$ cat src/rtl/axi_stream_packet_arbiter.sv
// Round-robin, packet-granular merge of NUM_INPUTS AXI-Stream inputs onto one registered output; grant held until TLAST accepted.
// Latency: request to first output beat is 2 cycles; input ready follows !m_tvalid || m_tready, so output stalls stop the granted input.
module axi_stream_packet_arbiter #(
    parameter int NUM_INPUTS = 4,
    parameter int byte_width = 4,
    parameter int user_width = 1,
    parameter int SEL_WIDTH  = $clog2(NUM_INPUTS)
) (
    input  logic                               clk,
    input  logic                               reset,
    input  logic [NUM_INPUTS-1:0]              s_tvalid,
    output logic [NUM_INPUTS-1:0]              s_tready,
    input  logic [NUM_INPUTS*8*byte_width-1:0] s_tdata,
    input  logic [NUM_INPUTS*byte_width-1:0]   s_tkeep,
    input  logic [NUM_INPUTS-1:0]              s_tlast,
    input  logic [NUM_INPUTS*user_width-1:0]   s_tuser,
    output logic                               m_tvalid,
    input  logic                               m_tready,
    output logic [8*byte_width-1:0]            m_tdata,
    output logic [byte_width-1:0]              m_tkeep,
    output logic                               m_tlast,
    output logic [user_width-1:0]              m_tuser,
    output logic [SEL_WIDTH-1:0]               m_tid,
    output logic                               busy,
    output logic [SEL_WIDTH-1:0]               grant_idx
);
    localparam int                   DW       = 8 * byte_width;
    localparam logic [SEL_WIDTH:0]   NUM_W    = (SEL_WIDTH+1)'(NUM_INPUTS);
    localparam logic [SEL_WIDTH-1:0] LAST_IDX = SEL_WIDTH'(NUM_INPUTS - 1);

    typedef enum logic {IDLE, PASS} state_t;
    state_t state;

    logic                  sel_vld;
    logic [DW-1:0]         sel_data;
    logic [byte_width-1:0] sel_keep;
    logic                  sel_last;
    logic [user_width-1:0] sel_user;
    logic                  out_free;
    logic                  accept;
    logic [SEL_WIDTH-1:0]  pick_idx;
    logic [SEL_WIDTH:0]    cand;

    always_comb begin
        sel_vld  = 1'b0;
        sel_data = '0;
        sel_keep = '0;
        sel_last = 1'b0;
        sel_user = '0;
        for (int i = 0; i < NUM_INPUTS; i++) begin
            if (grant_idx == SEL_WIDTH'(i)) begin
                sel_vld  = s_tvalid[i];
                sel_data = s_tdata[i*DW +: DW];
                sel_keep = s_tkeep[i*byte_width +: byte_width];
                sel_last = s_tlast[i];
                sel_user = s_tuser[i*user_width +: user_width];
            end
        end
    end

    // Scan from farthest to nearest so the nearest requester after the last grant wins.
    always_comb begin
        pick_idx = grant_idx;
        cand     = '0;
        for (int k = NUM_INPUTS; k >= 1; k--) begin
            cand = {1'b0, grant_idx} + (SEL_WIDTH+1)'(k);
            if (cand >= NUM_W) begin
                cand = cand - NUM_W;
            end
            if (s_tvalid[cand[SEL_WIDTH-1:0]]) begin
                pick_idx = cand[SEL_WIDTH-1:0];
            end
        end
    end

    assign out_free = !m_tvalid || m_tready;
    assign accept   = (state == PASS) && sel_vld && out_free;

    always_comb begin
        s_tready = '0;
        if (state == PASS && out_free) begin
            s_tready[grant_idx] = 1'b1;
        end
    end

    always_ff @(posedge clk or posedge reset) begin
        if (reset) begin
            state     <= IDLE;
            m_tvalid  <= 1'b0;
            m_tdata   <= '0;
            m_tkeep   <= '0;
            m_tlast   <= 1'b0;
            m_tuser   <= '0;
            m_tid     <= '0;
            busy      <= 1'b0;
            grant_idx <= LAST_IDX;
        end else begin
            if (accept) begin
                m_tvalid <= 1'b1;
                m_tdata  <= sel_data;
                m_tkeep  <= sel_keep;
                m_tlast  <= sel_last;
                m_tuser  <= sel_user;
                m_tid    <= grant_idx;
            end else if (m_tready) begin
                m_tvalid <= 1'b0;
            end

            case (state)
                IDLE: begin
                    if (|s_tvalid) begin
                        grant_idx <= pick_idx;
                        busy      <= 1'b1;
                        state     <= PASS;
                    end
                end
                PASS: begin
                    if (accept && sel_last) begin
                        busy  <= 1'b0;
                        state <= IDLE;
                    end
                end
                default: state <= IDLE;
            endcase
        end
    end
endmodule

$ cat config.mk
export PLATFORM = ihp-sg13g2
export DESIGN_NAME = axi_stream_packet_arbiter
export DESIGN_NICKNAME = d
export VERILOG_FILES = /design/src/rtl/axi_stream_packet_arbiter.sv
export SDC_FILE = /design/constraint.sdc
export NUM_CORES = 1
export LEC_CHECK = 0
export BUFFER_PORTS_ARGS = -buffer_cell sg13g2_buf_2
export CAP_MARGIN = 0
export CORE_MARGIN = 35
export CORE_UTILIZATION = 40
export DETAILED_ROUTE_END_ITERATION = 7
export PLACE_DENSITY = 0.77
export RECOVER_POWER = 50
export SETUP_SLACK_MARGIN = 0.1
export SLEW_MARGIN = 5
export SYNTH_ARGS = -nofsm -noshare
export SYNTH_HDL_FRONTEND = slang
export SYNTH_SLANG_ARGS = --single-unit
$ cat constraint.sdc
create_clock -name clk -period 1.3 [get_ports clk]
set_input_delay 0.26 -clock clk [delete_from_list [all_inputs] [get_ports clk]]
set_output_delay 0.26 -clock clk [all_outputs]
set_load 0.02 [all_outputs]
==> results.tsv, run 1 <==
metric	value	unit
relative slew slack	90.48	%
Syn Nets	346	
Sequential Power Share	39.6	%
Switching Share	29.28	%
CTS clk-pin slew, worst paths	50	ps
most frequent cells in the layout	188 x buf_2, 49 x buf_1, 43 x dfrbpq_1	
I/O pin count	207	
Worst-Skew Late Latency	230	ps
# port buffers	206	
via total after detailed routing	2352	
n_taps	0	
1st-pass router iterations	4	
pin count of the biggest net entering global routing	9	
skew final	4.687	ps
Synth cell types	22	
post-detail-place hpwl	15660	µm
Setup crit end kind	output port	
Hold Path Class	in2reg	
register bit total from synthesis	45	
Final TNS setup	0	ps
antenna cells	0	
CTS sink count	45	
Pint	5.572	mW
placed inst area	7038	µm²
Routed WL	17360	µm
Syn Area/Cell	27.89	µm²
Ys Warns	1	
Static Leak	382.4	nW
fmax	0.8829	GHz
final hold vios	0	
final core occ	57.56	%
Slew Limit Fails	0	
ratio of cells with drive above 1 in the final layout	49.65	%
Num CTS Buffers	9	
RSZ-0062 raised after global routing	true	
mapped cell area	5215	µm²
H-tree depth	3	
DRC viols	0	
first-pass GRT wire length	22950	µm
Period minus WS final	1133	ps
Setup Crit Path Kind	reg2out	
Worst-Margin Slew	238.7	ps
post-route ant nets	0	
row count	29	
Metal2 WL	8545	µm
Logic pwr share	53.4	%
Clk network pwr share	7.0	%
worst path required time	1040	ps
kind of start point of the critical path	flip-flop	
Die Wd	184.2	µm
DR WL/cell	40.84	µm
most common cell after layout, fill and taps aside	buf_2	
Global Route Usage Sum	6.596	%
die area	33920	µm²
Vias/cell	5.534	
MaxCap Viol Count	0	
Mapped Cells	187	
Root Buffer	buf_4	
total power divided by cell area	1098	nW/µm²
die height	184.2	µm
Final setup viols	0	
Psw	2.307	mW
Seq/Total Area, Yosys	42.28	%
Post-CTS Hold Buffers	0	
initial core utilization	41.82	%
outcome	complete, no violations	
peak supply drop	9543	µV
final net count	583	
total power	7.879	mW
maximum root-to-sink buffer count	2	
final instance area	7178	µm²
area grow syn2layout	37.65	%
initial antenna violation count	0	
vias in the first global route	2602	
WL Metal4	179	µm
max-fanout violation count	0	
Detail Route Metal3 WL	8631	µm
CP arrival	870	ps
Final Wtd Congestion	0.6099	
CTS tree	done	
worst-path fanout max	7	
1st-iter DRT viols	104	
fin crit share	87.13	%
core box area	12470	µm²
GRT Residual Overflow	0	
[registers in the layout, indices dropped and copies added (netlist names)]
register,cells
m_tdata,32
grant_idx,2
busy,1
state,1
m_tkeep,4
m_tid,2
m_tvalid,1
m_tlast,1
m_tuser,1
[routing by layer]
layer | part of all wire [%] | vias up | track usage (%)
Metal1 | - | 1298 | -
Metal2 | 49 | 1027 | 14.99
Metal3 | 50 | 27 | 11.60
Metal4 | 1.0 | 0 | 0.1160
Metal5 | 0 | - | 0
[cell families (layout without fill, tap and decap cells)]
group / count (synthesis) / after routing / share of synthesized area [%]
AOI/OAI and AO/OA: 12 / 12 / 2.227
DFF: 45 / 45 / 42.28
buffers and inverters: 23 / 261 / 7.759
and+or+nand+nor: 28 / 28 / 4.941
muxes: 79 / 79 / 42.80
[Yosys cell counts, drive strengths merged]
library cell  instances  area (µm²)
nor2b                 6       58.06
mux4                 40        1524
nand2                 4       29.03
a21oi                 3       27.22
inv                   5       27.22
and2                  1       9.072
nor4                  3       32.66
buf                  18       377.4
nand4                 1       10.89
a21o                  2       25.40
or2                   3       27.22
dfrbpq               45        2204
nor3                  7       63.50
nand3                 2       18.14
mux2                 39       707.6
nand2b                1       9.072
o21ai                 7       63.50
[worst max-delay path, cell delays in order, from the launching register on]
cell	delay, ps
dfrbpq_2	210
buf_4	120
inv_2	60
nor3_1	110
buf_2	130
[stage by stage]
| step | hold WS, ps | std cells | setup WS, ps |
|---|---|---|---|
| floorplan | 319.6 | 187 | 236.9 |
| global placement | 279.5 | 412 | 86.49 |
| detailed placement | 278.3 | 412 | 23.30 |
| CTS | 262.2 | 424 | 108.2 |
| global route | 244.7 | 425 | 82.98 |
| finish | 261.1 | 425 | 167.4 |
[what timing repair did]
item,in CTS,in global routing
resized for setup,7,7
hold endpoints to repair,0,0
setup endpoints to repair,10,12
setup buffers,0,1
[power by group through the flow]
stage          combinational [mW]  clock, mW  sequential [mW]
2_1_floorplan                3.05          0             3.45
3_3_place_gp                 4.21          0             3.14
3_5_place_dp                 4.28          0             3.15
4_1_cts                      4.31      0.569             3.14
5_1_grt                      4.48      0.617             3.18
6_report                     4.20      0.555             3.12
[path summary, 6_finish.rpt]
kind / from / to / slack, ps / depth (start not counted)
setup / recovery: grant_idx[1] / s_tready[1] / 170 / 4
hold / removal: m_tready / m_tvalid / 260 / 3
setup reg to reg: grant_idx[1] / m_tdata[10] / 180 / 4
hold reg to reg: m_tid[0] / m_tid[0] / 290 / 2
max in group asynchronous: reset / m_tid[1] / 430 / 4
min in group asynchronous: reset / m_tdata[19] / 360 / 2
[area by class of cell]
cell class	instances	area (µm²)
Timing Repair Buffer	244	2172
Sequential cell	45	2208
Clock buffer	9	130.6
Multi-Input combinational cell	119	2622
Clock inverter	3	16.33
Inverter	5	29.03
Fill cell	674	5293
(Power assumes the default switching activity.)
==> run 2: changes to the inputs <==
--- a/config.mk
+++ b/config.mk
@@ -7,10 +7,11 @@
 export LEC_CHECK = 0
 export BUFFER_PORTS_ARGS = -buffer_cell sg13g2_buf_2
 export CAP_MARGIN = 0
-export CORE_MARGIN = 35
-export CORE_UTILIZATION = 40
+export CELL_PAD_IN_SITES_DETAIL_PLACEMENT = 0
+export CELL_PAD_IN_SITES_GLOBAL_PLACEMENT = 1
+export CORE_UTILIZATION = 38
 export DETAILED_ROUTE_END_ITERATION = 7
-export PLACE_DENSITY = 0.77
+export PLACE_DENSITY_LB_ADDON = 0.1
 export RECOVER_POWER = 50
 export SETUP_SLACK_MARGIN = 0.1
 export SLEW_MARGIN = 5
==> constraint.sdc (replaced) <==
create_clock -name clk -period 1.4 [get_ports clk]
set_input_delay 0.28 -clock clk [delete_from_list [all_inputs] [get_ports clk]]
set_output_delay 0.28 -clock clk [all_outputs]
set_load 0.02 [all_outputs]
==> run 2 against run 1 <==
Against the previous run:
- setup slack improved by 20 ps
- critical path type unchanged
- sequential share of layout area rose by 0.068 points
- first-iteration DRC count fell by 12%
- clock skew barely moved
- combinational power fell by 8.6%
- global-route usage rose by 1.5 points
==> results.tsv, run 2 (synthesis gave the netlist of run 1 again) <==
metric	value	unit
outcome	complete, no violations	
post-route ant nets	0	
worst path required time	1120	ps
DRC viols	0	
Sequential Power Share	40.0	%
area grow syn2layout	37.23	%
die height	152.1	µm
skew final	4.456	ps
post-detail-place hpwl	12120	µm
via total after detailed routing	2369	
Detail Route Metal3 WL	6484	µm
H-tree depth	3	
Largest Register	m_tdata	
1st-pass router iterations	4	
max-fanout violation count	0	
fmax	0.8245	GHz
1st-iter DRT viols	92	
Num CTS Buffers	9	
fin crit share	86.63	%
Root Buffer	buf_4	
Logic pwr share	52.9	%
DR WL/cell	32.80	µm
die area	23150	µm²
most frequent cells in the layout	188 x buf_2, 49 x buf_1, 44 x dfrbpq_1	
hold slack	282.9	ps
initial core utilization	39.42	%
max reg flops	32	
Setup crit end kind	output port	
GRT Residual Overflow	0	
Switching Share	28.94	%
final net count	581	
total power divided by cell area	1014	nW/µm²
Setup Crit Path Kind	reg2out	
RSZ-0062 raised after global routing	false	
Metal2 WL	7235	µm
top flop regs	m_tdata x32, m_tkeep x4	
number of fill cells in the layout	750	
Psw	2.099	mW
MaxCap Viol Count	0	
Vias/cell	5.600	
Clk network pwr share	7.1	%
setup bufs post-CTS	0	
most common cell after layout, fill and taps aside	buf_2	
vias in the first global route	2727	
Slew Limit Fails	0	
maximum root-to-sink buffer count	2	
# port buffers	206	
peak supply drop	9986	µV
Final Wtd Congestion	0.5983	
relative slew slack	90.23	%
CTS clk-pin slew, worst paths	40	ps
Final TNS setup	0	ps
Setup WS pre-CTS	83.34	ps
PnR worst setup slack	187.1	ps
worst-path fanout max	6	
Worst-Margin Slew	245.0	ps
row count	30	
final core occ	54.10	%
final hold vios	0	
CTS tree	done	
first-pass GRT wire length	20710	µm
WL Metal4	154	µm
Final setup viols	0	
antenna cells	0	
Static Leak	427.3	nW
initial antenna violation count	0	
ratio of cells with drive above 1 in the final layout	49.17	%
Die Wd	152.1	µm
Worst-Skew Late Latency	220	ps
I/O pin count	207	
n_taps	0	
Hold Path Class	reg2reg	
Global Route Usage Sum	8.081	%
kind of start point of the critical path	flip-flop	
Pint	5.154	mW
Period minus WS final	1213	ps
core box area	13230	µm²
CP arrival	930	ps
pin count of the biggest net entering global routing	9	
Routed WL	13870	µm
total power	7.254	mW
CTS sink count	45	
## run 2: cell count changes in the layout (fill, tap and decap cells not counted), sizes merged
cell and delta:
buf -2
## run 2: final cells by class
class | instances | area (µm²) | area share (%)
clock buffers | 9 | 130.6 | 1.826
clock inverters | 3 | 16.33 | 0.2282
inverters | 5 | 34.47 | 0.4817
multi-input cells | 119 | 2616 | 36.56
flip-flops and latches | 45 | 2206 | 30.83
repair buffers | 242 | 2152 | 30.07
## run 2: per-stage QoR
step | cell area [µm²] | cells
global route | 7156 | 423
floorplan | 5215 | 187
CTS | 7194 | 423
finish | 7156 | 423
detailed placement | 7044 | 411
global placement | 7044 | 411
## run 2: critical path, cell delays in order (launching register included)
cell	delay, ps
dfrbpq_2	220
buf_8	90
buf_4	110
inv_4	50
nor3_1	110
buf_2	130
## run 2: final timing paths
path                              start            to  slack, ps  cells past startpoint
max                        grant_idx[1]   s_tready[1]        190                      5
min                            m_tid[0]      m_tid[0]        280                      2
max reg2reg                grant_idx[1]    m_tdata[6]        220                      5
min reg2reg                    m_tid[0]      m_tid[0]        280                      2
max in group asynchronous         reset   m_tdata[17]        460                      4
min in group asynchronous         reset  grant_idx[0]        400                      2
## run 2: power by group through the flow
stage	Clock (mW)	Combinational (mW)	Sequential, mW
2_1_floorplan	0	2.83	3.21
3_3_place_gp	0	3.92	2.93
3_5_place_dp	0	3.94	2.93
4_1_cts	0.543	3.95	2.92
5_1_grt	0.586	4.12	2.97
6_report	0.517	3.84	2.90
## run 2: timing repair
item                       in CTS  in global routing
gates resized for setup         2                  6
hold buffers                    0                  0
hold endpoints to repair        0                  0
setup endpoints to repair       2                  4
pin swaps                       0                  0
## run 2: metal layers
layer	vias to the layer above	share of wire, %	track usage, %
Metal1	1291	-	-
Metal2	1050	52	19.64
Metal3	28	47	13.41
Metal4	0	1.1	0
Metal5	-	0	0
==> run 3: changes to the inputs <==
--- a/config.mk
+++ b/config.mk
@@ -5,14 +5,13 @@
 export SDC_FILE = /design/constraint.sdc
 export NUM_CORES = 1
 export LEC_CHECK = 0
-export BUFFER_PORTS_ARGS = -buffer_cell sg13g2_buf_2
+export BUFFER_PORTS_ARGS = -buffer_cell sg13g2_buf_1
 export CAP_MARGIN = 0
 export CELL_PAD_IN_SITES_DETAIL_PLACEMENT = 0
 export CELL_PAD_IN_SITES_GLOBAL_PLACEMENT = 1
 export CORE_UTILIZATION = 38
 export DETAILED_ROUTE_END_ITERATION = 7
 export PLACE_DENSITY_LB_ADDON = 0.1
-export RECOVER_POWER = 50
 export SETUP_SLACK_MARGIN = 0.1
 export SLEW_MARGIN = 5
 export SYNTH_ARGS = -nofsm -noshare
==> run 3 against run 2 <==
Against the previous run:
- non-clock buffer count up 3
- sequential share of layout area up 1.5 points
- clock power about the same
- critical path depth down 1
- sequential cell count unchanged
- largest cell class unchanged
- highest routed layer unchanged
==> results.tsv, run 3 (synthesis gave the netlist of run 1 again) <==
metric	value	unit
top flop regs	m_tdata x32, m_tkeep x4	
via total after detailed routing	2350	
biggest cell delay along the critical path	210	ps
core box area	13230	µm²
maximum root-to-sink buffer count	2	
CTS sink count	45	
Final TNS setup	0	ps
CP cell instances	buf_4 -> buf_2 -> nor3_1 -> buf_2	
antenna cells	0	
pin count of the biggest net entering global routing	9	
worst path required time	1120	ps
Metal2 WL	7088	µm
Slew Limit Fails	0	
Setup crit end kind	output port	
post-route ant nets	0	
first-pass GRT wire length	20110	µm
RSZ-0062 raised after global routing	false	
Hold Path Class	reg2reg	
Static Leak	437.2	nW
H-tree depth	3	
most frequent cells in the layout	227 x buf_1, 43 x dfrbpq_1, 40 x mux4_1	
Root Buffer	buf_4	
Final Wtd Congestion	0.6017	
Setup Crit Path Kind	reg2out	
vias in the first global route	2703	
n_taps	0	
die height	152.1	µm
Die Wd	152.1	µm
Largest Register	m_tdata	
cell family with most CP delay	buffers and inverters	
Detail Route Metal3 WL	6362	µm
CP max-delay cell	dfrbpq_2	
Worst-Margin Slew	248.1	ps
Final setup viols	0	
CTS tree	done	
CP arrival	920	ps
outcome	complete, no violations	
Worst-Skew Late Latency	230	ps
Num CTS Buffers	9	
skew final	5.764	ps
initial antenna violation count	0	
DR WL/cell	31.72	µm
number of fill cells in the layout	760	
most common cell after layout, fill and taps aside	buf_1	
row count	30	
initial core utilization	39.42	%
fin crit share	85.38	%
final hold vios	0	
CTS clk-pin slew, worst paths	50	ps
buffers and inverters on the worst path	3	
total power divided by cell area	1040	nW/µm²
final net count	584	
max-fanout violation count	0	
Routed WL	13510	µm
area of the multi-input gates	2609	µm²
storage element area	2208	µm²
Global Route Usage Sum	7.851	%
# port buffers	206	
MaxCap Viol Count	0	
relative slew slack	90.11	%
hold slack	283.8	ps
Period minus WS final	1195	ps
Top cell by count, worst path	buf_2	
peak supply drop	10640	µV
worst-path fanout max	8	
1st-iter DRT viols	98	
ratio of cells with drive above 1 in the final layout	7.746	%
max reg flops	32	
fmax	0.8366	GHz
WL Metal4	63	µm
1st-pass router iterations	4	
post-detail-place hpwl	11870	µm
GRT Residual Overflow	0	
DRC viols	0	
die area	23150	µm²
Post-CTS Hold Buffers	0	
kind of start point of the critical path	flip-flop	
I/O pin count	207	
area grow syn2layout	31.04	%
Vias/cell	5.516	
==> run 3: cell types whose count changed in the layout (fill, tap and decap cells not counted), sizes merged <==
cell | before | now
buf | 251 | 254
==> run 3: area by class of cell <==
class | count | area share, %
inverters | 5 | 0.4514
multi-input cells | 119 | 38.18
clock buffers | 9 | 1.912
flip-flops and latches | 45 | 32.32
clock inverters | 3 | 0.2390
repair buffers | 245 | 26.90
==> run 3: power breakdown <==
group	total [mW]	switching [mW]	internal [mW]
Sequential	2.90	0.228	2.68
Clock	0.518	0.275	0.243
Combinational	3.68	1.57	2.11
==> run 3: metal layers <==
metal / global-route usage, % / vias up / part of all wire (%)
Metal3: 13.11 / 14 / 47
Metal1: - / 1294 / -
Metal4: 0 / 0 / 0.47
Metal2: 18.97 / 1042 / 52
Metal5: 0 / - / 0
==> run 3: worst paths after layout <==
path	startpoint	endpoint	slack, ps	depth (start not counted)
setup reg to reg	grant_idx[1]	m_tdata[3]	270	5
hold reg to reg	m_tid[0]	m_tid[0]	280	2
max in group asynchronous	reset	m_tdata[6]	700	4
setup / recovery	grant_idx[1]	s_tready[2]	200	4
min in group asynchronous	reset	m_tdata[2]	380	2
hold / removal	m_tid[0]	m_tid[0]	280	2
==> run 3: metrics by stage <==
step	power, mW	cells	instance area, µm²	setup slack, ps	utilization, %
after detailed placement	6.647	414	6662	149.5	50.37
after CTS	7.190	426	6822	132.4	51.58
after global placement	6.611	414	6662	185.2	50.37
final	7.105	426	6833	204.7	51.66
after global routing	7.515	426	6833	102.3	51.66
after floorplan	6.042	187	5215	126.6	-
==> run 3: timing repair <==
| action | in CTS | in global routing |
|---|---|---|
| setup endpoints to repair | 4 | 4 |
| setup buffers | 0 | 0 |
| resized for setup | 5 | 5 |
==> run 3: worst reg2reg max path, delay by kind of cell (launching register included) <==
kind / cells / stage delay (ps)
buffers and inverters: 2 / 290
and+or+nand+nor: 1 / 70
DFF: 1 / 220
muxes: 2 / 440
